The PDK used here is IHP SG13G2 with a modified .lib file: the timing, capacitance and power values were changed, while the .lef, .gds and wire RC files are unchanged. All results below are for the modified .lib, and differ from what the original PDK gives.

### src/rtl/seg_pkg.sv
// Shared definitions for the seven-segment scanner: segment encodings,
// the blank pattern, the nibble decode function and the index-width helper.
package seg_pkg;

    // Segment patterns in active-high form, bit order {g,f,e,d,c,b,a}
    localparam logic [6:0] SEG_HEX_0 = 7'h3F;
    localparam logic [6:0] SEG_HEX_1 = 7'h06;
    localparam logic [6:0] SEG_HEX_2 = 7'h5B;
    localparam logic [6:0] SEG_HEX_3 = 7'h4F;
    localparam logic [6:0] SEG_HEX_4 = 7'h66;
    localparam logic [6:0] SEG_HEX_5 = 7'h6D;
    localparam logic [6:0] SEG_HEX_6 = 7'h7D;
    localparam logic [6:0] SEG_HEX_7 = 7'h07;
    localparam logic [6:0] SEG_HEX_8 = 7'h7F;
    localparam logic [6:0] SEG_HEX_9 = 7'h6F;
    localparam logic [6:0] SEG_HEX_A = 7'h77;
    localparam logic [6:0] SEG_HEX_B = 7'h7C;
    localparam logic [6:0] SEG_HEX_C = 7'h39;
    localparam logic [6:0] SEG_HEX_D = 7'h5E;
    localparam logic [6:0] SEG_HEX_E = 7'h79;
    localparam logic [6:0] SEG_HEX_F = 7'h71;

    // All segments dark, active-high form
    localparam logic [6:0] SEG_OFF = 7'h00;

    typedef enum logic {
        ST_IDLE = 1'b0,
        ST_SCAN = 1'b1
    } scan_state_e;

    function automatic logic [6:0] hex_to_seg(input logic [3:0] nib);
        logic [6:0] seg;
        seg = SEG_OFF;
        case (nib)
            4'h0: seg = SEG_HEX_0;
            4'h1: seg = SEG_HEX_1;
            4'h2: seg = SEG_HEX_2;
            4'h3: seg = SEG_HEX_3;
            4'h4: seg = SEG_HEX_4;
            4'h5: seg = SEG_HEX_5;
            4'h6: seg = SEG_HEX_6;
            4'h7: seg = SEG_HEX_7;
            4'h8: seg = SEG_HEX_8;
            4'h9: seg = SEG_HEX_9;
            4'hA: seg = SEG_HEX_A;
            4'hB: seg = SEG_HEX_B;
            4'hC: seg = SEG_HEX_C;
            4'hD: seg = SEG_HEX_D;
            4'hE: seg = SEG_HEX_E;
            4'hF: seg = SEG_HEX_F;
            default: seg = SEG_OFF;
        endcase
        return seg;
    endfunction

    // Width of a digit index for a display of n digits (at least one bit)
    function automatic int digit_idx_w(input int n);
        return (n < 2) ? 1 : $clog2(n);
    endfunction

endpackage

### src/rtl/seg_hex_decoder.sv
// Combinational nibble to seven-segment decode, active-high output.
module seg_hex_decoder
    import seg_pkg::*;
(
    input  logic [3:0] nibble,
    output logic [6:0] seg_raw
);

    // Table lookup through the shared decode function
    always_comb begin
        seg_raw = hex_to_seg(nibble);
    end

endmodule

### src/rtl/seg_scanner.sv
// Time-multiplexed common-anode seven-segment driver. One digit step per
// Refresh transition; value/DP mask double-buffered and committed at the
// frame boundary. Optional build macro SEG_LZB_EN enables leading-zero
// blanking (digit 0 is never blanked).
//
// state   | meaning
// --------+------------------------------------------------------
// ST_IDLE | no Refresh step seen since reset; outputs held inactive
// ST_SCAN | scanning digits; outputs follow the current index
module seg_scanner
    import seg_pkg::*;
#(
    parameter int NumDigits    = 4,
    parameter bit ActiveLowAn  = 1'b1,
    parameter bit ActiveLowSeg = 1'b1
) (
    input  logic                   Clk,
    input  logic                   Rst,
    input  logic                   Refresh,
    input  logic                   Load,
    input  logic [4*NumDigits-1:0] Value,
    input  logic [NumDigits-1:0]   DpMask,
    input  logic                   Blank,
    output logic [NumDigits-1:0]   Anode,
    output logic [6:0]             Seg,
    output logic                   Dp,
    output logic                   Pending,
    output logic                   FrameStart
);

    localparam int                  IdxW    = digit_idx_w(NumDigits);
    localparam logic [IdxW-1:0]     IdxLast = IdxW'(NumDigits - 1);
    localparam logic [NumDigits-1:0] AnInv  = {NumDigits{ActiveLowAn}};
    localparam logic [6:0]          SegInv  = {7{ActiveLowSeg}};

    scan_state_e st_q, st_d;

    logic                   ref_prev_q, ref_prev_d;
    logic [IdxW-1:0]        idx_q, idx_d;
    logic [4*NumDigits-1:0] shadow_val_q, shadow_val_d;
    logic [NumDigits-1:0]   shadow_dp_q, shadow_dp_d;
    logic [4*NumDigits-1:0] disp_val_q, disp_val_d;
    logic [NumDigits-1:0]   disp_dp_q, disp_dp_d;
    logic                   pending_q, pending_d;
    logic                   wrap_q, wrap_d;
    logic                   frame_start_q, frame_start_d;
    logic [NumDigits-1:0]   anode_q, anode_d;
    logic [6:0]             seg_q, seg_d;
    logic                   dp_q, dp_d;

    logic                   step;
    logic                   boundary;
    logic [3:0]             nibble;
    logic [6:0]             dec_seg;
    logic [NumDigits-1:0]   onehot;
    logic                   dp_sel;
    logic [NumDigits-1:0]   lz_blank;

    // Scan state register
    always_ff @(posedge Clk) begin
        if (Rst) begin
            st_q <= ST_IDLE;
        end else begin
            st_q <= st_d;
        end
    end

    // Leave idle on the first Refresh step and keep scanning until reset
    always_comb begin
        st_d = st_q;
        case (st_q)
            ST_IDLE: if (step) st_d = ST_SCAN;
            ST_SCAN: st_d = ST_SCAN;
            default: st_d = ST_IDLE;
        endcase
    end

    // Edge detect, digit index, double buffer and frame-boundary tracking
    always_comb begin
        ref_prev_d   = Refresh;
        step         = Refresh ^ ref_prev_q;
        boundary     = step && (idx_q == IdxLast);
        idx_d        = idx_q;
        shadow_val_d = shadow_val_q;
        shadow_dp_d  = shadow_dp_q;
        disp_val_d   = disp_val_q;
        disp_dp_d    = disp_dp_q;
        pending_d    = pending_q;

        if (step) begin
            idx_d = boundary ? '0 : idx_q + IdxW'(1);
        end

        if (Load) begin
            shadow_val_d = Value;
            shadow_dp_d  = DpMask;
        end

        // A load coinciding with the boundary bypasses the shadow so it
        // never shows up as pending
        if (boundary) begin
            pending_d = 1'b0;
            if (Load) begin
                disp_val_d = Value;
                disp_dp_d  = DpMask;
            end else begin
                disp_val_d = shadow_val_q;
                disp_dp_d  = shadow_dp_q;
            end
        end else if (Load) begin
            pending_d = 1'b1;
        end

        // Delay the boundary one cycle so FrameStart lines up with digit 0
        // appearing on the registered outputs
        wrap_d        = boundary;
        frame_start_d = wrap_q;
    end

    // Datapath registers
    always_ff @(posedge Clk) begin
        if (Rst) begin
            ref_prev_q    <= 1'b0;
            idx_q         <= '0;
            shadow_val_q  <= '0;
            shadow_dp_q   <= '0;
            disp_val_q    <= '0;
            disp_dp_q     <= '0;
            pending_q     <= 1'b0;
            wrap_q        <= 1'b0;
            frame_start_q <= 1'b0;
        end else begin
            ref_prev_q    <= ref_prev_d;
            idx_q         <= idx_d;
            shadow_val_q  <= shadow_val_d;
            shadow_dp_q   <= shadow_dp_d;
            disp_val_q    <= disp_val_d;
            disp_dp_q     <= disp_dp_d;
            pending_q     <= pending_d;
            wrap_q        <= wrap_d;
            frame_start_q <= frame_start_d;
        end
    end

    // Select the current digit's nibble, DP bit and anode
    always_comb begin
        nibble = 4'h0;
        dp_sel = 1'b0;
        onehot = '0;
        for (int i = 0; i < NumDigits; i++) begin
            if (idx_q == IdxW'(i)) begin
                nibble    = disp_val_q[4*i +: 4];
                dp_sel    = disp_dp_q[i];
                onehot[i] = 1'b1;
            end
        end
    end

`ifdef SEG_LZB_EN
    // A digit is a leading zero if it and everything above it is zero with
    // no decimal point lit at or above it; digit 0 always shows
    always_comb begin
        logic zero_above;
        zero_above = 1'b1;
        lz_blank   = '0;
        for (int i = NumDigits - 1; i >= 1; i--) begin
            zero_above  = zero_above && (disp_val_q[4*i +: 4] == 4'h0) && !disp_dp_q[i];
            lz_blank[i] = zero_above;
        end
    end
`else
    // Every digit is decoded
    always_comb begin
        lz_blank = '0;
    end
`endif

    seg_hex_decoder u_dec (
        .nibble  (nibble),
        .seg_raw (dec_seg)
    );

    // Output stage next values: inactive while idle, polarity applied last
    always_comb begin
        logic [NumDigits-1:0] an_int;
        logic [6:0]           seg_int;
        logic                 dp_int;
        an_int  = '0;
        seg_int = SEG_OFF;
        dp_int  = 1'b0;
        if (st_q == ST_SCAN) begin
            an_int  = Blank ? '0 : onehot;
            seg_int = (|(lz_blank & onehot)) ? SEG_OFF : dec_seg;
            dp_int  = dp_sel;
        end
        anode_d = an_int ^ AnInv;
        seg_d   = seg_int ^ SegInv;
        dp_d    = dp_int ^ ActiveLowSeg;
    end

    // Output registers
    always_ff @(posedge Clk) begin
        if (Rst) begin
            anode_q <= AnInv;
            seg_q   <= SEG_OFF ^ SegInv;
            dp_q    <= ActiveLowSeg;
        end else begin
            anode_q <= anode_d;
            seg_q   <= seg_d;
            dp_q    <= dp_d;
        end
    end

    assign Anode      = anode_q;
    assign Seg        = seg_q;
    assign Dp         = dp_q;
    assign Pending    = pending_q;
    assign FrameStart = frame_start_q;

endmodule

### config.mk
export PLATFORM = ihp-sg13g2
export DESIGN_NAME = seg_scanner
export DESIGN_NICKNAME = d
export VERILOG_FILES = /design/src/rtl/seg_pkg.sv /design/src/rtl/seg_hex_decoder.sv /design/src/rtl/seg_scanner.sv
export SDC_FILE = /design/constraint.sdc
export NUM_CORES = 1
export LEC_CHECK = 0
export BUFFER_PORTS_ARGS = -buffer_cell sg13g2_buf_2
export CAP_MARGIN = 20
export CORE_MARGIN = 18
export CORE_UTILIZATION = 25
export CTS_BUF_LIST = sg13g2_buf_8 sg13g2_buf_16
export DETAILED_ROUTE_END_ITERATION = 10
export LIB_FILES = /design/modified/sg13g2_stdcell_typ_1p20V_25C.lib
export SYNTH_ARGS = -nofsm -noshare
export SYNTH_HDL_FRONTEND = slang
export SYNTH_SLANG_ARGS = --single-unit
### constraint.sdc
create_clock -name Clk -period 2.4 [get_ports Clk]
set_input_delay 0.36 -clock Clk [delete_from_list [all_inputs] [get_ports Clk]]
set_output_delay 0.36 -clock Clk [all_outputs]
set_load 0.005 [all_outputs]
### ihp-sg13g2_excerpts/config.mk
# From ihp-sg13g2/config.mk (excerpt)
# The design's config.mk overrides what is set with ?=.
export DONT_USE_CELLS += \
sg13g2_lgcp_1 \
sg13g2_sighold \
sg13g2_slgcp_1 \
sg13g2_dfrbp_2
export CORE_MARGIN ?= 17.5
export PLACE_DENSITY ?= 0.65
export MIN_ROUTING_LAYER    ?= Metal2
export MAX_ROUTING_LAYER    ?= Metal5
### ihp-sg13g2_excerpts/tech.lef
# From ihp-sg13g2/lef/sg13g2_tech.lef (excerpt)
LAYER Metal1
  TYPE ROUTING ;
  DIRECTION HORIZONTAL ;
  PITCH 0.42 ;
  WIDTH 0.16 ;
END Metal1
LAYER Metal2
  TYPE ROUTING ;
  DIRECTION VERTICAL ;
  PITCH 0.48 ;
  WIDTH 0.20 ;
END Metal2
LAYER Metal3
  TYPE ROUTING ;
  DIRECTION HORIZONTAL ;
  PITCH 0.42 ;
  WIDTH 0.20 ;
END Metal3
LAYER Metal4
  TYPE ROUTING ;
  DIRECTION VERTICAL ;
  PITCH 0.48 ;
  WIDTH 0.20 ;
END Metal4
LAYER Metal5
  TYPE ROUTING ;
  DIRECTION HORIZONTAL ;
  PITCH 0.42 ;
  WIDTH 0.20 ;
END Metal5
# From ihp-sg13g2/lef/sg13g2_stdcell.lef (excerpt)
SITE CoreSite
  CLASS CORE ;
  SIZE 0.48 BY 3.78 ;
END CoreSite
### ihp-sg13g2_excerpts/setRC.tcl
# From ihp-sg13g2/setRC.tcl (excerpt)
# Resistance in kohm and capacitance in pF, per um of wire. Final timing uses extracted values instead.
set_layer_rc -layer Metal2 -resistance 2.53519E-03 -capacitance 1.69121E-04
set_layer_rc -layer Metal3 -resistance 1.54329E-03 -capacitance 1.82832E-04
set_layer_rc -layer Metal4 -resistance 6.31424E-04 -capacitance 1.66454E-04
set_layer_rc -layer Metal5 -resistance 6.84051E-04 -capacitance 8.57431E-05
set_wire_rc -signal -resistance 2.07259E-03 -capacitance 1.73072E-04
set_wire_rc -clock -resistance 2.48603E-03 -capacitance 1.44812E-04
### ihp-sg13g2_excerpts/modified/cells.lib
/* Modified .lib (not the original IHP SG13G2 values) */
/* An excerpt, not the whole library; the values are the modified ones that the flow read. It holds,
   for a selection of cell families, the type with the most instances after synthesis of run 1. It
   also covers part of the worst setup path after layout of run 1. Some of that path's arcs have
   their delay table, with only the index points near the path's slews and loads. Of an arc's
   conditions, only those that set its delay on the path are kept. The other tables are samples, cut
   to their first index points. Other cells, attributes and tables are omitted. */
/* /design/modified/sg13g2_stdcell_typ_1p20V_25C.lib (modified) */
library (sg13g2_stdcell_typ_1p20V_25C) {
  delay_model : table_lookup;
  capacitive_load_unit (1,pf);
  leakage_power_unit : "1pW";
  time_unit : "1ns";
  voltage_unit : "1V";
  input_threshold_pct_fall : 50;
  input_threshold_pct_rise : 50;
  nom_voltage : 1.2;
  output_threshold_pct_fall : 50;
  output_threshold_pct_rise : 50;
  slew_lower_threshold_pct_fall : 20;
  slew_lower_threshold_pct_rise : 20;
  slew_upper_threshold_pct_fall : 80;
  slew_upper_threshold_pct_rise : 80;
  power_lut_template (POWER_7x7ds1) {
    variable_1 : input_transition_time;
    variable_2 : total_output_net_capacitance;
  }
  lu_table_template (TIMING_DELAY_7x7ds1) {
    variable_1 : input_net_transition;
    variable_2 : total_output_net_capacitance;
  }
  power_lut_template (passive_POWER_7x1ds1) {
    variable_1 : input_transition_time;
  }
  cell (sg13g2_a21oi_1) {
    area : 9.072;
    cell_leakage_power : 165.992;
    pin (Y) {
      direction : "output";
      function : "!((A1*A2)+B1)";
      max_capacitance : 0.3;
      timing () {
        related_pin : "A1";
        timing_sense : negative_unate;
        timing_type : combinational;
        cell_rise (TIMING_DELAY_7x7ds1) {
          index_1 ("0.0186, 0.0966, 0.174");
          index_2 ("0.001, 0.0234");
          values ( \
            "0.0440956, 0.167981", \
            "0.0682889, 0.198492", \
            "0.0815324, 0.224145" \
          );
        }
      }
      internal_power () {
        related_pin : "B1";
        rise_power (POWER_7x7ds1) {
          index_1 ("0.0186, 0.0966");
          index_2 ("0.001, 0.0234");
          values ( \
            "0.00337331, 0.00404636", \
            "0.0032839, 0.00367202" \
          );
        }
      }
    }
    pin (A1) {
      direction : "input";
      capacitance : 0.00256183;
      rise_capacitance : 0.00253803;
      fall_capacitance : 0.00258563;
    }
    pin (A2) {
      direction : "input";
      capacitance : 0.00259207;
      rise_capacitance : 0.00263145;
      fall_capacitance : 0.00255269;
    }
    pin (B1) {
      direction : "input";
      capacitance : 0.00244655;
      rise_capacitance : 0.00250648;
      fall_capacitance : 0.00238662;
    }
  }
  cell (sg13g2_and2_1) {
    area : 9.072;
    cell_leakage_power : 218.8;
    pin (X) {
      direction : "output";
      function : "(A*B)";
      max_capacitance : 0.3;
      timing () {
        related_pin : "A";
        timing_sense : positive_unate;
        timing_type : combinational;
        cell_rise (TIMING_DELAY_7x7ds1) {
          index_1 ("0.0186, 0.0966");
          index_2 ("0.001, 0.0234");
          values ( \
            "0.0769051, 0.156695", \
            "0.114245, 0.195164" \
          );
        }
      }
    }
    pin (A) {
      direction : "input";
      capacitance : 0.00221203;
      rise_capacitance : 0.0022136;
      fall_capacitance : 0.00221044;
    }
    pin (B) {
      direction : "input";
      capacitance : 0.00220642;
      rise_capacitance : 0.00225286;
      fall_capacitance : 0.00215998;
    }
  }
  cell (sg13g2_buf_1) {
    area : 7.2576;
    cell_leakage_power : 109.214;
    pin (X) {
      direction : "output";
      function : "A";
      max_capacitance : 0.3;
      timing () {
        related_pin : "A";
        timing_sense : positive_unate;
        timing_type : combinational;
        cell_rise (TIMING_DELAY_7x7ds1) {
          index_1 ("0.0186, 0.0966, 0.174");
          index_2 ("0.0234, 0.039, 0.0648, 0.108");
          values ( \
            "0.10263, 0.141413, 0.205429, 0.312362", \
            "0.132813, 0.171659, 0.235574, 0.342671", \
            "0.151993, 0.190765, 0.254788, 0.361742" \
          );
        }
      }
    }
    pin (A) {
      direction : "input";
      capacitance : 0.0026029;
      rise_capacitance : 0.00263664;
      fall_capacitance : 0.00256916;
    }
  }
  cell (sg13g2_dfrbpq_1) {
    area : 48.9888;
    cell_leakage_power : 653.46;
    pin (Q) {
      direction : "output";
      function : "IQ";
      max_capacitance : 0.3;
      timing () {
        related_pin : "CLK";
        timing_sense : non_unate;
        timing_type : rising_edge;
        cell_rise (TIMING_DELAY_7x7ds1) {
          index_1 ("0.0186, 0.0966, 0.174");
          index_2 ("0.001, 0.0234, 0.039");
          values ( \
            "0.184448, 0.261436, 0.312549", \
            "0.228782, 0.306448, 0.357698", \
            "0.259071, 0.336595, 0.387832" \
          );
        }
      }
    }
    pin (CLK) {
      direction : "input";
      capacitance : 0.00324053;
      rise_capacitance : 0.00347414;
      fall_capacitance : 0.00296797;
      internal_power () {
        rise_power (passive_POWER_7x1ds1) {
          index_1 ("0.0186, 0.0966, 0.174");
          values ( \
            "0.0114887, 0.0110869, 0.0111144" \
          );
        }
      }
    }
    pin (D) {
      direction : "input";
      capacitance : 0.00166096;
      rise_capacitance : 0.00164915;
      fall_capacitance : 0.00167277;
    }
    pin (RESET_B) {
      direction : "input";
      capacitance : 0.00595139;
      rise_capacitance : 0.00596301;
      fall_capacitance : 0.0059417;
    }
    ff (IQ,IQN) {
      clear : "RESET_B'";
      clocked_on : "CLK";
      next_state : "D";
    }
  }
  cell (sg13g2_inv_1) {
    area : 5.4432;
    cell_leakage_power : 88.2045;
    pin (Y) {
      direction : "output";
      function : "!(A)";
      max_capacitance : 0.3;
      timing () {
        related_pin : "A";
        timing_sense : negative_unate;
        timing_type : combinational;
        cell_rise (TIMING_DELAY_7x7ds1) {
          index_1 ("0.0186, 0.0966");
          index_2 ("0.001, 0.0234");
          values ( \
            "0.0152179, 0.0628237", \
            "0.0294767, 0.0942605" \
          );
        }
      }
    }
    pin (A) {
      direction : "input";
      capacitance : 0.00344094;
      rise_capacitance : 0.00350304;
      fall_capacitance : 0.00337885;
    }
  }
  cell (sg13g2_mux4_1) {
    area : 38.1024;
    cell_leakage_power : 897.402;
    pin (X) {
      direction : "output";
      function : "(A0*(!S0*!S1))+(A1*(S0*!S1))+(A2*(!S0*S1))+(A3*(S0*S1))";
      max_capacitance : 0.3;
      timing () {
        related_pin : "A0";
        timing_sense : positive_unate;
        timing_type : combinational;
        cell_rise (TIMING_DELAY_7x7ds1) {
          index_1 ("0.0186, 0.0966");
          index_2 ("0.001, 0.0234, 0.039");
          values ( \
            "0.116869, 0.184599, 0.222821", \
            "0.144879, 0.212724, 0.25096" \
          );
        }
      }
    }
    pin (A0) {
      direction : "input";
      capacitance : 0.00286587;
      rise_capacitance : 0.00291066;
      fall_capacitance : 0.00282109;
    }
    pin (A1) {
      direction : "input";
      capacitance : 0.00284253;
      rise_capacitance : 0.00288457;
      fall_capacitance : 0.00280051;
    }
    pin (A2) {
      direction : "input";
      capacitance : 0.00286448;
      rise_capacitance : 0.00290748;
      fall_capacitance : 0.00282148;
    }
    pin (A3) {
      direction : "input";
      capacitance : 0.00292809;
      rise_capacitance : 0.00296989;
      fall_capacitance : 0.00288629;
    }
    pin (S0) {
      direction : "input";
      capacitance : 0.00849624;
      rise_capacitance : 0.0101256;
      fall_capacitance : 0.00686691;
    }
    pin (S1) {
      direction : "input";
      capacitance : 0.00516859;
      rise_capacitance : 0.0052255;
      fall_capacitance : 0.00511168;
    }
  }
  cell (sg13g2_nand2_1) {
    area : 7.2576;
    pin (Y) {
      direction : "output";
      function : "!(A*B)";
      max_capacitance : 0.3;
      timing () {
        related_pin : "B";
        timing_sense : negative_unate;
        timing_type : combinational;
        cell_fall (TIMING_DELAY_7x7ds1) {
          index_1 ("0.0966, 0.174, 0.3294");
          index_2 ("0.001, 0.0234");
          values ( \
            "0.0590975, 0.163409", \
            "0.0732315, 0.194395", \
            "0.0914098, 0.24511" \
          );
        }
      }
    }
    pin (A) {
      direction : "input";
      capacitance : 0.00369399;
      rise_capacitance : 0.00374738;
      fall_capacitance : 0.0036406;
    }
    pin (B) {
      direction : "input";
      capacitance : 0.00381199;
      rise_capacitance : 0.00396292;
      fall_capacitance : 0.00366106;
    }
  }
  cell (sg13g2_nand2b_1) {
    area : 9.072;
    cell_leakage_power : 270.098;
    pin (Y) {
      direction : "output";
      function : "!(!A_N*B)";
      max_capacitance : 0.3;
      internal_power () {
        related_pin : "B";
        rise_power (POWER_7x7ds1) {
          index_1 ("0.0186, 0.0966, 0.174");
          index_2 ("0.001, 0.0234");
          values ( \
            "0.00342229, 0.00367878", \
            "0.00317995, 0.00345783", \
            "0.00339837, 0.00335676" \
          );
        }
      }
    }
    pin (A_N) {
      direction : "input";
      capacitance : 0.00286999;
      rise_capacitance : 0.00290829;
      fall_capacitance : 0.00283169;
    }
    pin (B) {
      direction : "input";
      capacitance : 0.00387247;
      rise_capacitance : 0.00402395;
      fall_capacitance : 0.00372101;
    }
  }
  cell (sg13g2_nor2_2) {
    area : 10.8864;
    pin (Y) {
      direction : "output";
      function : "!(A+B)";
      max_capacitance : 0.3;
      timing () {
        related_pin : "B";
        timing_sense : negative_unate;
        timing_type : combinational;
        cell_rise (TIMING_DELAY_7x7ds1) {
          index_1 ("0.0966, 0.174");
          index_2 ("0.001, 0.0234, 0.039");
          values ( \
            "0.0469423, 0.12125, 0.163732", \
            "0.0565529, 0.147068, 0.193307" \
          );
        }
      }
    }
    pin (A) {
      direction : "input";
      capacitance : 0.00609349;
      rise_capacitance : 0.00604548;
      fall_capacitance : 0.00614149;
    }
    pin (B) {
      direction : "input";
      capacitance : 0.00588454;
      rise_capacitance : 0.00603868;
      fall_capacitance : 0.00573039;
    }
  }
  cell (sg13g2_nor2b_1) {
    area : 9.072;
    cell_leakage_power : 151.099;
    pin (Y) {
      direction : "output";
      function : "!(A+!B_N)";
      max_capacitance : 0.3;
    }
    pin (A) {
      direction : "input";
      capacitance : 0.00306965;
      rise_capacitance : 0.00314725;
      fall_capacitance : 0.00299206;
    }
    pin (B_N) {
      direction : "input";
      capacitance : 0.00237923;
      rise_capacitance : 0.00241094;
      fall_capacitance : 0.00234753;
    }
  }
  cell (sg13g2_o21ai_1) {
    area : 9.072;
    cell_leakage_power : 148.169;
    pin (Y) {
      direction : "output";
      function : "!((A1+A2)*B1)";
      max_capacitance : 0.3;
      timing () {
        related_pin : "B1";
        timing_sense : negative_unate;
        timing_type : combinational;
        when : "(!A1 * A2)";
        cell_rise (TIMING_DELAY_7x7ds1) {
          index_1 ("0.0186, 0.0966");
          index_2 ("0.001, 0.0234");
          values ( \
            "0.0296188, 0.117365", \
            "0.056491, 0.166399" \
          );
        }
      }
    }
    pin (A1) {
      direction : "input";
      capacitance : 0.00320297;
      rise_capacitance : 0.00329097;
      fall_capacitance : 0.00311497;
    }
    pin (A2) {
      direction : "input";
      capacitance : 0.00317357;
      rise_capacitance : 0.00335116;
      fall_capacitance : 0.00299598;
    }
    pin (B1) {
      direction : "input";
      capacitance : 0.00304915;
      rise_capacitance : 0.00313464;
      fall_capacitance : 0.00296366;
    }
  }
  cell (sg13g2_or2_2) {
    area : 10.8864;
    cell_leakage_power : 174.844;
    pin (X) {
      direction : "output";
      function : "(A+B)";
      max_capacitance : 0.6;
      timing () {
        related_pin : "A";
        timing_sense : positive_unate;
        timing_type : combinational;
        cell_rise (TIMING_DELAY_7x7ds1) {
          index_1 ("0.0186, 0.0966, 0.174");
          index_2 ("0.001, 0.0468");
          values ( \
            "0.049933, 0.10364", \
            "0.0810915, 0.135375", \
            "0.102377, 0.158267" \
          );
        }
      }
    }
    pin (A) {
      direction : "input";
      capacitance : 0.00238241;
      rise_capacitance : 0.00237104;
      fall_capacitance : 0.00239379;
    }
    pin (B) {
      direction : "input";
      capacitance : 0.00221512;
      rise_capacitance : 0.00226595;
      fall_capacitance : 0.00216428;
    }
  }
  cell (sg13g2_tiehi) {
    area : 7.2576;
    cell_leakage_power : 75.4859;
    pin (L_HI) {
      direction : "output";
      function : "1";
    }
  }
  cell (sg13g2_xnor2_1) {
    area : 14.5152;
    cell_leakage_power : 260.988;
    pin (Y) {
      direction : "output";
      function : "!(A^B)";
      max_capacitance : 0.3;
      timing () {
        related_pin : "A";
        timing_sense : non_unate;
        timing_type : combinational;
        cell_rise (TIMING_DELAY_7x7ds1) {
          index_1 ("0.0186, 0.0966");
          index_2 ("0.001, 0.0234, 0.039");
          values ( \
            "0.0592917, 0.203192, 0.301218", \
            "0.0893122, 0.238255, 0.336678" \
          );
        }
      }
    }
    pin (A) {
      direction : "input";
      capacitance : 0.00511583;
      rise_capacitance : 0.00514603;
      fall_capacitance : 0.00508563;
    }
    pin (B) {
      direction : "input";
      capacitance : 0.00463036;
      rise_capacitance : 0.00464975;
      fall_capacitance : 0.00461098;
    }
  }
}
Results with the modified .lib:
* Word-level counts from Yosys, hierarchy flattened
Memories as Yosys holds them, arrays and structs flattened.
Index checks and enable logic that the tools add are counted.
** Storage, ports and cells
- Memories kept :: 1
- Word-level logic and storage cells :: 47
- Input bits :: 25
- Bits in registers :: 59
- Output and inout bits :: 14
- Bits in read-only memories :: 112
** Memory list
- (no name shown) :: words 16, bits a word 7, rd ports 1, clocked after Yosys merged registers in 0, write ports 0, RTL line seg_pkg.sv:34 : case (nib)
** Operators by class
- Add/sub/neg operators :: 1
- Equality and inequality tests :: 3
- Mux-type cells :: 21
- Bitwise gates (word level) :: 5
- Reductions and logical operators :: 3
** Operators with widths (number)
- two-way mux 4 bit :: 7
- two-way mux 16 bit :: 1
- two-way mux 1 bit :: 10
- two-way mux 7 bit :: 1
- NOT 7 bit :: 1
- equality test 2 bit (second input constant) :: 2
- NOT 4 bit :: 1
- adder 2 x 1 -> 2 bit (second input constant) :: 1
- equality test 2 x 1 -> 1 bit (second input constant) :: 1
- logical NOT 2 bit :: 1
- two-way mux 2 bit :: 1
- NOT 1 bit :: 2
- one-hot mux 1 bit (2 select lines) :: 1
- OR reduction 2 bit :: 1
- logical AND 1 bit :: 1
- XOR 1 bit :: 1

* Longest topological paths before layout
Gate-level depths: netlist of run 1.
An unclocked memory read counts as a cell.
- Depth in word-level cells :: 8
- Mapped depth :: 6
- Gate-level depth less buffers :: 4

* Hierarchy
From an unflattened synthesis of run 1, not the netlist that was laid out.
** Unflattened totals
- Cell total of the unflattened synthesis :: 244
- Area, all modules :: 4969.5 um2
** By module, submodules not included
- seg_scanner :: area an instance 4634.0 um2, seq. area each 2890.3 um2, instances 1, cells an instance 213
- seg_hex_decoder :: area an instance 335.5 um2, seq. area each 0.0 um2, instances 1, cells an instance 31

* Worst setup path after synthesis of run 1
OpenSTA, ideal clock, no wires.
- Path kind :: register -> register
- Start point :: reg idx_q[0]
- End point :: reg seg_q[0], in the netlist Seg[0]
- Required time :: 2251 ps
- Path buffers :: 2
- Arrival :: 914 ps
- Clock period less this slack :: 1063 ps
- Setup slack :: 1337 ps
- Setup time :: 149 ps
- Stages on the path, launching flop included :: 7
- Cells stage by stage :: dfrbpq_1 > buf_16 > mux4_1 > buf_16 > and2_1 > a221oi_1 > o21ai_1
** On the way
- Longest elaborated chain between the ends :: 8
- Elaborated cells on any way between the ends :: 11
- Those cells by class :: eq/ne: 3; mux: 5; bitwise: 1; reduce/logical: 1; memory: 1
** RTL lines
- start: declaration :: RTL line seg_scanner.sv:39 : logic [IdxW-1:0] idx_q, idx_d;
- start signal: assignment :: RTL line seg_scanner.sv:134 : idx_q <= idx_d;
- logical NOT 2 bit :: RTL line seg_scanner.sv:151 : if (idx_q == IdxW'(i)) begin
- two-way mux 4 bit (3 in series) :: RTL line seg_scanner.sv:151
- two-way mux 4 bit * :: RTL line seg_scanner.sv:151
- memory read (16 x 7 bit) *
- two-way mux 7 bit * :: RTL line seg_scanner.sv:191 : if (st_q == ST_SCAN) begin
- NOT 7 bit (no line) *
- end signal: assignment :: RTL line seg_scanner.sv:205 : seg_q <= SEG_OFF ^ SegInv;
- end signal: assignment :: RTL line seg_scanner.sv:209 : seg_q <= seg_d;
- end: declaration :: RTL line seg_scanner.sv:48 : logic [6:0] seg_q, seg_d;
Every way passes the cells marked *; elsewhere a longest branch is shown, timed or not.
A chain may end at the register's enable or synchronous reset.

* Worst setup path in the final report of run 1
- Start point :: reg idx_q[0]
- End point :: reg disp_val_q[2]
** On the way
- Longest elaborated chain between the ends :: 2
** RTL lines
- equality test 2 bit :: RTL line seg_scanner.sv:82 : boundary = step && (idx_q == IdxLast);
- logical AND 1 bit :: RTL line seg_scanner.sv:82
- end signal: assignment :: RTL line seg_scanner.sv:137 : disp_val_q <= disp_val_d;
- end: declaration :: RTL line seg_scanner.sv:42 : logic [4*NumDigits-1:0] disp_val_q, disp_val_d;
No other way between the ends.

* Cells and area after synthesis of run 1, for the excerpt's cell types
** Cells by type
- dfrbpq_1 :: number 59, area of all instances 2890.3 um2
- nand2b_1 :: number 44, area of all instances 399.2 um2
- nand2_1 :: number 43, area of all instances 312.1 um2
- a21oi_1 :: number 27, area of all instances 244.9 um2
- o21ai_1 :: number 26, area of all instances 235.9 um2
- buf_1 :: number 10, area of all instances 72.6 um2
- nor2b_1 :: number 7, area of all instances 63.5 um2
- mux4_1 :: number 5, area of all instances 190.5 um2
- and2_1 :: number 3, area of all instances 27.2 um2
- inv_1 :: number 3, area of all instances 16.3 um2
- xnor2_1 :: number 2, area of all instances 29.0 um2
- nor2_2 :: number 1, area of all instances 10.9 um2
- or2_2 :: number 1, area of all instances 10.9 um2
- tiehi :: number 1, area of all instances 7.3 um2
- types not in the excerpt (15) :: number 34, area of all instances 420.9 um2
- all cells :: number 266, area of all instances 4931.5 um2

* Worst setup path after layout of run 1, arc by arc
With extracted wires. A load is pins plus wire; the timer also models wire resistance, so a delay can differ from the table's value at that load.
** Launch
- Path kind :: register -> register
- Clock arrival at the launching flip-flop :: 0.2660 ns
** Arc by arc
- dfrbpq_1 :: pins CLK -> Q, edge in and out rise -> rise, input wire delay 0.0000 ns, input slew 0.0233 ns, load 0.0116 pF, cell delay 0.2235 ns, output arrival 0.4895 ns
- buf_1 :: pins A -> X, edge in and out rise -> rise, input wire delay 0.0000 ns, input slew 0.0662 ns, load 0.0748 pF, cell delay 0.2478 ns, output arrival 0.7373 ns
- nand2_1 :: pins B -> Y, edge in and out rise -> fall, input wire delay 0.0011 ns, input slew 0.2742 ns, load 0.0146 pF, cell delay 0.1714 ns, output arrival 0.9098 ns
- nor2_2 :: pins B -> Y, edge in and out fall -> rise, input wire delay 0.0000 ns, input slew 0.1245 ns, load 0.0258 pF, cell delay 0.1371 ns, output arrival 1.0470 ns
- buf_1 :: pins A -> X, edge in and out rise -> rise, input wire delay 0.0004 ns, input slew 0.1200 ns, load 0.0270 pF, cell delay 0.1474 ns, output arrival 1.1948 ns
- buf_1 :: pins A -> X, edge in and out rise -> rise, input wire delay 0.0003 ns, input slew 0.1037 ns, load 0.0344 pF, cell delay 0.1616 ns, output arrival 1.3568 ns
- nand2_1 :: pins B -> Y, edge in and out rise -> fall, input wire delay 0.0003 ns, input slew 0.1300 ns, load 0.0056 pF, cell delay 0.0880 ns, output arrival 1.4451 ns
- o21ai_1 :: pins B1 -> Y, edge in and out fall -> rise, input wire delay 0.0001 ns, input slew 0.0591 ns, load 0.0044 pF, cell delay 0.0585 ns, output arrival 1.5036 ns
** At the end point
- Arrival :: 1.5037 ns
- Required time :: 2.5082 ns
- Setup slack :: 1.0046 ns

Results with the modified .lib:
==> flow_metrics.tcl, run 1 <==
set metrics [dict create \
    diodes 0 \
    grt_antenna_before_repair 0 \
    status "finished, violations left" \
    synth_top_area_share_pct 58.61 \
    path_buf_inv 3 \
    multi_input_area_um2 1755 \
    yosys.area.top_type "dfrbpq_1" \
    ys_types 29 \
    slew_headroom_pct 89.07 \
    cts_sinks 59 \
    stdcell_count 389 \
    whs_path_depth 2 \
    ctsResizeCount 0 \
    vias 1974 \
    remaining_drc_errors 0 \
    violations "max-fanout violations" \
    worstSetupStartpoint "idx_q[0]" \
    drt-total-wl_um 8050 \
    ff_latch_area_um2 2890 \
    cellLeakagePower_nw 1074 \
    r2r-end "disp_val_q[2]" \
    root_buffer "buf_8" \
    synth_seq_cells 59 \
    worstPathMaxFanout 8 \
    cp-end-kind "flip-flop" \
    nFillCells 1242 \
    cp.depth 7 \
    reg2reg_depth 7 \
    grt_pass1_vias 2193 \
    setup_viol 0 \
    drv_fanout 1 \
    fin_util_pct 33.56 \
    reg2reg_from "idx_q[0]" \
    track_usage_pct 3.785 \
    drtIter0Drc 65 \
    maxCapViolCount 0 \
    dieArea_um2 31130 \
    required_ns 2.51 \
    cts_tree "done" \
    rows 36 \
    worstSetupStartpointType "flip-flop" \
    clockBufferDepth 2 \
    seq_area_frac_synth_pct 58.61 \
    core_um2 19070 \
    dieHeight_um 176.5 \
    synthCells 266 \
    max-vdd-ir-drop_mv 14.36 \
    cts.clk_slew.worst_paths_ns 0.02 \
    rsz0062_at_grt "no" \
    htree_levels 4 \
    cp_common_cell "buf_1" \
    nets 411 \
    dp_cells 367 \
    initial_core_util_pct 25.86 \
    synth.most_common_cell "dfrbpq_1" \
    port_buffers 38 \
    powerDensity_nw_per_um2 573.1 \
    area_growth_syn_to_layout_pct 29.80 \
    tns_ns 0 \
    layout_min_cycle_time_ns 1.395 \
    fin_skew_ns 0.009760 \
    cts_setup_buffers 0 \
    synth_flop_cell "dfrbpq_1" \
    insertion_delay_ns 0.27 \
    syn-mean-instance-area_um2 18.54 \
    gp_congestion 0.4855 \
    dr.pass1.iters 5 \
    synth.area.top_cells "dfrbpq_1, nand2b_1, nand2_1" \
    post-dp-hpwl_um 6165 \
    yosysWarnings 1 \
    ant_nets 0 \
    n_tap_cell 0 \
    crit_type "flip-flop to flip-flop" \
    cp_slowest_cell "buf_1" \
    crit_chain "buf_1, nand2_1, nor2_2, buf_1, buf_1, nand2_1, o21ai_1" \
    max_freq_mhz 716.6 \
    crit_end "disp_val_q[2]" \
    grt_pass1_wl_um 12920 \
    max_stage_delay_ns 0.25 \
    ff2ff_setup_slack_ns 1.00 \
    max_slew.worst_pin.slew_ns 0.2742 \
    io_pins 39 \
    grt.overflow.total 0 \
    netlist_area_um2 4932 \
    drv_slew 0 \
    grt_max_degree 17 \
    hold_violations 0 \
    synthTopCellsByCount "dfrbpq_1, nand2b_1, nand2_1, a21oi_1, o21ai_1" \
    cts_buffers 17 \
    drive_above_1_share_pct 15.42 \
    crit_family "buffers and inverters" \
    wl_per_cell_um 20.69 \
    die-width_um 176.5 \
    hold_buffers 0 \
    arrival_ns 1.50 \
    vias_per_cell 5.075 \
    hold_path_class "input pin to flip-flop" \
    finalCritPeriodShare_pct 58.14 \
]
-- where the power goes --
part	total (W)	switching, W	internal (W)
clock network	0.00209	0.000407	0.00168
logic	0.000169	0.0000645	0.000104
registers	0.00141	0.00000840	0.00140
-- worst min-delay path by stage --
stage	to	slack, ns	from
floorplan	FrameStart	0.28	frame_start_d
global placement	FrameStart	0.28	frame_start_d
detailed placement	FrameStart	0.28	frame_start_d
CTS	FrameStart	0.23	Rst
global route	FrameStart	0.23	Rst
finish	FrameStart	0.23	Rst
-- cells in the final DEF, fill, tap and decap left out --
cell type and instances:
a21o_1 1, a21oi_1 27, a221oi_1 1, a22oi_1 1
and2_1 3, and3_1 1, buf_1 24, buf_16 16
buf_2 39, buf_8 1, dfrbpq_1 59, inv_1 8
inv_2 1, mux2_1 1, mux4_1 5, nand2_1 43
nand2b_1 44, nand3_1 3, nand3b_1 2, nor2_1 7
nor2_2 1, nor2b_1 7, nor2b_2 1, nor3_1 5
o21ai_1 26, or2_2 1, tiehi 59, xnor2_1 2
-- routing by layer --
metal,vias up,GRT usage [%],wire length [um]
Metal1,1119,-,-
Metal4,0,0,64
Metal5,-,0,0
Metal3,13,6.384,3655
Metal2,842,9.035,4330
-- sequential cells by signal, indices dropped and copies added, names as in the netlist --
signal         cells
idx_q              2
FrameStart         1
disp_dp_q          4
frame_start_d      1
Dp                 1
Anode              4
shadow_dp_q        4
st_q               1
Pending            1
ref_prev_q         1
shadow_val_q      16
disp_val_q        16
Seg                7
-- stage by stage --
stage,hold WS (ns),worst slack [ns],power [W],cell area (um^2)
after floorplan,0.2765,1.337,0.001553,5352
after global placement,0.2806,1.043,0.001590,5625
after detailed placement,0.2793,1.001,0.001592,5625
after CTS,0.2260,0.9857,0.003693,6401
after global routing,0.2277,0.8373,0.003757,6401
final,0.2336,1.005,0.003668,6401
-- cell families (layout without fill, tap and decap cells) --
family,after synthesis,after routing,synth area share (%)
AO/OA/AOI/OAI,56,56,10.52
XOR/XNOR,2,2,0.5887
buffers and inverters,24,89,5.666
flip-flops,59,59,58.61
multiplexers,6,6,4.231
other,1,59,0.1472
AND/OR/NAND/NOR,118,118,20.24
-- cell type report --
type	instances	area share (%)
inverter	4	0.3685
clock inverter	5	0.4252
clock buffer	17	11.71
sequential	59	45.15
multi-input combinational	182	27.41
tie	59	6.689
timing repair buffer	63	8.248
-- worst register-to-register path: cells and delay by family (launching register included) --
family / cells / stage delay (ns)
flops: 1 / 0.22
buf+inv: 3 / 0.56
simple gates: 3 / 0.40
compound gates: 1 / 0.06
No activity file was read; power rests on OpenSTA's default activity.
==> run 2, diff against run 1 <==
--- a/config.mk
+++ b/config.mk
@@ -5,6 +5,7 @@
 export SDC_FILE = /design/constraint.sdc
 export NUM_CORES = 1
 export LEC_CHECK = 0
+export ABC_AREA = 1
 export BUFFER_PORTS_ARGS = -buffer_cell sg13g2_buf_2
 export CAP_MARGIN = 20
 export CORE_MARGIN = 18
==> constraint.sdc (replaced) <==
create_clock -name Clk -period 1.2 [get_ports Clk]
set_input_delay 0.18 -clock Clk [delete_from_list [all_inputs] [get_ports Clk]]
set_output_delay 0.18 -clock Clk [all_outputs]
set_load 0.005 [all_outputs]
Results with the modified .lib:
==> flow_metrics.tcl, run 2 <==
set metrics [dict create \
    ant_nets 0 \
    initial_core_util_pct 25.45 \
    max-vdd-ir-drop_mv 10.30 \
    netlist_area_um2 4772 \
    drv_fanout 1 \
    dieHeight_um 174.2 \
    yosys.area.top_type "dfrbpq_1" \
    power_frac_comb_pct 4.3 \
    p_switching_w 0.0009848 \
    setup_viol 0 \
    dr.pass1.iters 4 \
    remaining_drc_errors 0 \
    synth_top_area_share_pct 60.58 \
    diodes 0 \
    max_slew.worst_pin.slew_ns 0.2406 \
    total_power_w 0.007330 \
    synthTopCellsByCount "dfrbpq_1, inv_1, nor2_1, nand2_1, nor3_1" \
    fin_skew_ns 0.01713 \
    synth.most_common_cell "dfrbpq_1" \
    grt_antenna_before_repair 0 \
    dieArea_um2 30330 \
    layout_common_cells "tiehi, dfrbpq_1, buf_2" \
    drt-total-wl_um 8349 \
    metal3_usage_pct 6.213 \
    track_usage_pct 3.960 \
    drv_slew 0 \
    synth_seq_cells 59 \
    hold_path_class "input pin to flip-flop" \
    ys_types 20 \
    seq_area_frac_synth_pct 60.58 \
    syn-mean-instance-area_um2 16.86 \
    hold_violations 0 \
    crit_type "flip-flop to flip-flop" \
    insertion_delay_ns 0.28 \
    max_freq_mhz 878.3 \
    synthCells 283 \
    vias_per_cell 4.955 \
    area_growth_syn_to_layout_pct 37.45 \
    n_tap_cell 0 \
    clockBufferDepth 2 \
    cp-end-kind "flip-flop" \
    hold_buffers 0 \
    fin_util_pct 34.99 \
    intPower_w 0.006344 \
    seq_power_share_pct 38.8 \
    holdWs_ns 0.05736 \
    core_um2 18750 \
    powerDensity_nw_per_um2 1117 \
    cts_buffers 17 \
    required_ns 1.34 \
    grtUsagemetal2_pct 10.09 \
    rows 36 \
    nets 444 \
    layout_min_cycle_time_ns 1.139 \
    wl_per_cell_um 19.78 \
    violations "max-fanout violations" \
    vias 2091 \
    grtUsagemetal4_pct 0 \
    grt.overflow.total 0 \
    finalCritPeriodShare_pct 94.88 \
    cts_sinks 59 \
    arrival_ns 1.28 \
    yosysWarnings 1 \
    htree_levels 4 \
    worstPathMaxFanout 6 \
    grt_pass1_wl_um 13220 \
    mostFrequentLayoutCell "tiehi" \
    status "finished, violations left" \
    synth.area.top_cells "dfrbpq_1, nor2_1, a22oi_1" \
    slew_headroom_pct 90.41 \
    io_pins 39 \
    power_frac_clock_pct 56.9 \
    grt_pass1_vias 2206 \
    maxCapViolCount 0 \
    cellLeakagePower_nw 1022 \
    post-dp-hpwl_um 6365 \
    rsz0062_at_grt "yes" \
    busiest_layer "Metal2" \
    worstSetupStartpointType "flip-flop" \
    gp_congestion 0.4889 \
    cts_tree "done" \
    root_buffer "buf_8" \
    die-width_um 174.2 \
    cts.clk_slew.worst_paths_ns 0.02 \
    drive_above_1_share_pct 23.22 \
    port_buffers 38 \
    drtIter0Drc 125 \
    grt_max_degree 17 \
    synth_flop_cell "dfrbpq_1" \
    p_sw_share_pct 13.44 \
]
-- run 2: cell types whose count changed after synthesis, moves of 9 or more --
cell	before	now
o21ai_1	26	2
nand2_1	43	26
a22oi_1	1	23
nor2b_1	7	24
nor3_1	5	26
a21oi_1	27	5
nor2_2	1	10
inv_1	3	35
nor2_1	7	35
nand2b_1	44	0
-- run 2: worst paths after layout --
| check | cells after the start | startpoint | slack (ns) | to |
|---|---|---|---|---|
| min | 2 | Refresh | 0.06 | ref_prev_q |
| max reg2reg | 9 | idx_q[1] | 0.06 | Seg[1] |
| max | 9 | idx_q[1] | 0.06 | Seg[1] |
| min reg2reg | 1 | frame_start_d | 0.29 | FrameStart |
-- run 2: area by class of cell --
| type | instances | area, um^2 |
|---|---|---|
| clock buffer | 17 | 749.3 |
| clock inverter | 5 | 27.22 |
| fill | 1239 | 12190 |
| inverter | 40 | 230.4 |
| multi-input combinational | 172 | 1577 |
| sequential | 59 | 2894 |
| tie | 59 | 428.2 |
| timing repair buffer | 70 | 653.2 |
-- run 2: metal layers --
metal   up-vias  wire length (um)  part of all wire, %
Metal4        0                58                 0.69
Metal5        -                 0                    0
Metal2      896              4796                   57
Metal3       18              3494                   42
Metal1     1177                 -                    -
-- run 2: what timing repair did --
action / CTS / global route
setup buffers: 0 / 11
gates resized for setup: 1 / 6
endpoints found under the setup margin: 1 / 15
pin swaps: 0 / 6
-- run 2: power groups by stage --
stage	combinational (W)	clock [W]	sequential, W
6_report	0.000313	0.00417	0.00284
5_1_grt	0.000349	0.00432	0.00285
4_1_cts	0.000304	0.00421	0.00284
3_5_place_dp	0.000302	0	0.00286
3_3_place_gp	0.000296	0	0.00286
2_1_floorplan	0.000164	0	0.00286
-- run 2: cell families after synthesis --
group	Yosys count	share of synthesized area, %
xor+xnor	1	0.3042
flops	59	60.58
other cells	1	0.1521
simple gates	135	24.11
compound gates	36	8.348
buf+inv	51	6.503
-- run 2: stage by stage --
step,setup WS (ns),cells,cell area (um^2),TNS (ns)
floorplan,0.07596,341,5193,0
global placement,0.08327,389,5665,0
detailed placement,0.02822,389,5665,0
CTS,0.04121,411,6443,0
global route,-0.04166,422,6559,-0.1125
finish,0.06150,422,6559,0
-- run 2: critical path: stages (launching register included) --
cell and delay (ns):
dfrbpq_2 0.26, inv_2 0.05, nand2_1 0.09, o21ai_1 0.18, nor2b_2 0.10, inv_2 0.05
nor2b_2 0.12, nand2_2 0.05, nand2_1 0.04, nand2_1 0.04
==> run 3, diff against run 2 <==
--- a/config.mk
+++ b/config.mk
@@ -6,12 +6,13 @@
 export NUM_CORES = 1
 export LEC_CHECK = 0
 export ABC_AREA = 1
-export BUFFER_PORTS_ARGS = -buffer_cell sg13g2_buf_2
+export BUFFER_PORTS_ARGS = -buffer_cell sg13g2_buf_1
 export CAP_MARGIN = 20
 export CORE_MARGIN = 18
 export CORE_UTILIZATION = 25
 export CTS_BUF_LIST = sg13g2_buf_8 sg13g2_buf_16
 export DETAILED_ROUTE_END_ITERATION = 10
+export GPL_TIMING_DRIVEN = 0
 export LIB_FILES = /design/modified/sg13g2_stdcell_typ_1p20V_25C.lib
 export SYNTH_ARGS = -nofsm -noshare
 export SYNTH_HDL_FRONTEND = slang
Results with the modified .lib:
==> flow_metrics.tcl, run 3 (synthesis results as in run 2) <==
set metrics [dict create \
    status "finished, violations left" \
    violations "max-fanout violations" \
    vias 2149 \
    core_um2 18750 \
    n_tap_cell 0 \
    diodes 0 \
    fin_area_um2 6566 \
    worstSetupStartpointType "flip-flop" \
    dr.pass1.iters 4 \
    max_slew.worst_pin.slew_ns 0.1709 \
    grt_pass1_vias 2248 \
    powerDensity_nw_per_um2 1115 \
    rows 36 \
    cellLeakagePower_nw 1026 \
    grt.overflow.total 0 \
    hold_buffers 0 \
    die-width_um 174.2 \
    layout_common_cells "buf_1, tiehi, dfrbpq_1" \
    insertion_delay_ns 0.27 \
    remaining_drc_errors 0 \
    drtIter0Drc 104 \
    max-vdd-ir-drop_mv 13.86 \
    cts_tree "done" \
    ff2ff_setup_slack_ns 0.03 \
    layout_min_cycle_time_ns 1.170 \
    max_freq_mhz 854.8 \
    initial_core_util_pct 25.45 \
    htree_levels 4 \
    hold_violations 0 \
    drt-total-wl_um 8947 \
    port_buffers 37 \
    required_ns 1.34 \
    multi_input_area_um2 1606 \
    grt_antenna_before_repair 0 \
    area_growth_syn_to_layout_pct 37.60 \
    finalCritPeriodShare_pct 97.49 \
    io_pins 39 \
    arrival_ns 1.31 \
    setup_viol 0 \
    nets 458 \
    root_buffer "buf_8" \
    clockBufferDepth 2 \
    hold_path_class "input pin to flip-flop" \
    cts.clk_slew.worst_paths_ns 0.02 \
    ant_nets 0 \
    r2r-end "Seg[6]" \
    drv_fanout 1 \
    drive_above_1_share_pct 14.22 \
    cp-end-kind "flip-flop" \
    fin_skew_ns 0.007183 \
    rsz0062_at_grt "yes" \
    mostFrequentLayoutCell "buf_1" \
    reg2reg_depth 10 \
    min_from "Refresh" \
    maxCapViolCount 0 \
    grt_max_degree 17 \
    crit_type "flip-flop to flip-flop" \
    hold_end "ref_prev_q" \
    grt_pass1_wl_um 14190 \
    post-dp-hpwl_um 7076 \
    ff_latch_area_um2 2894 \
    cts_buffers 17 \
    cts_sinks 59 \
    slew_headroom_pct 93.19 \
    wl_per_cell_um 20.52 \
    whs_path_depth 2 \
    total_power_w 0.007324 \
    gp_congestion 0.4890 \
    dieHeight_um 174.2 \
    track_usage_pct 4.257 \
    drv_slew 0 \
    worstPathMaxFanout 8 \
    dieArea_um2 30330 \
    nFillCells 1220 \
    vias_per_cell 4.929 \
    placed_cell_area_um2 5548 \
    reg2reg_from "idx_q[0]" \
]
## run 3: cell types whose count changed in the layout (fill, tap and decap cells not counted), sizes merged
cell  delta
buf     +14
## run 3: report_power, final
part | switching, W | internal, W
logic | 0.000156 | 0.000143
clock network | 0.000819 | 0.00336
registers | 0.0000247 | 0.00282
total | 0.000999 | 0.00632
## run 3: layout make-up
type | count | area share (%)
buffer | 11 | 1.216
tie | 59 | 6.521
sequential | 59 | 44.07
inverter | 40 | 3.509
clock inverter | 5 | 0.4145
clock buffer | 17 | 11.41
multi-input combinational | 172 | 24.45
timing repair buffer | 73 | 8.400
## run 3: routing by layer
layer | vias to the layer above | share of wire (%) | wire, um | global-route usage [%]
Metal2 | 924 | 56 | 5026 | 10.85
Metal5 | - | 0 | 0 | 0
Metal4 | 0 | 1.1 | 99 | 0
Metal1 | 1200 | - | - | -
Metal3 | 25 | 43 | 3820 | 6.676
## run 3: stage by stage
step	utilization (%)	TNS (ns)	setup WS, ns	instances	hold slack (ns)
CTS	33.92	0	0.006122	416	0.05085
global route	35.03	-0.3128	-0.08061	436	0.05421
global placement	29.13	-0.3383	-0.06080	378	0.2841
floorplan	-	0	0.07596	341	0.2725
finish	35.03	0	0.03013	436	0.07422
detailed placement	29.60	-0.8444	-0.1368	390	0.2849
## run 3: worst max path at each step
stage	start	endpoint	slack [ns]	cells after the start
final	idx_q[0]	Seg[6]	0.03	10
after global routing	idx_q[0]	Seg[0]	-0.08	8
after CTS	idx_q[0]	Seg[3]	0.006	11
after detailed placement	idx_q[0]	Seg[1]	-0.14	10
after global placement	idx_q[0]	Seg[1]	-0.06	9
after floorplan	idx_q[0]	Seg[1]	0.08	9
## run 3: timing repair
item | 4_1_cts | 5_1_grt
gates cloned | 0 | 0
endpoints found under the setup margin | 23 | 24
setup buffers | 4 | 20
pin swaps | 1 | 10
gates resized for setup | 3 | 16
## run 3: critical path, cell delays in order (launching register included)
cell	delay [ns]
dfrbpq_2	0.29
buf_2	0.10
nand2_2	0.05
o21ai_1	0.17
nor2b_2	0.09
inv_2	0.04
buf_1	0.08
buf_1	0.07
nor3_1	0.03
nor3_1	0.08
inv_1	0.03
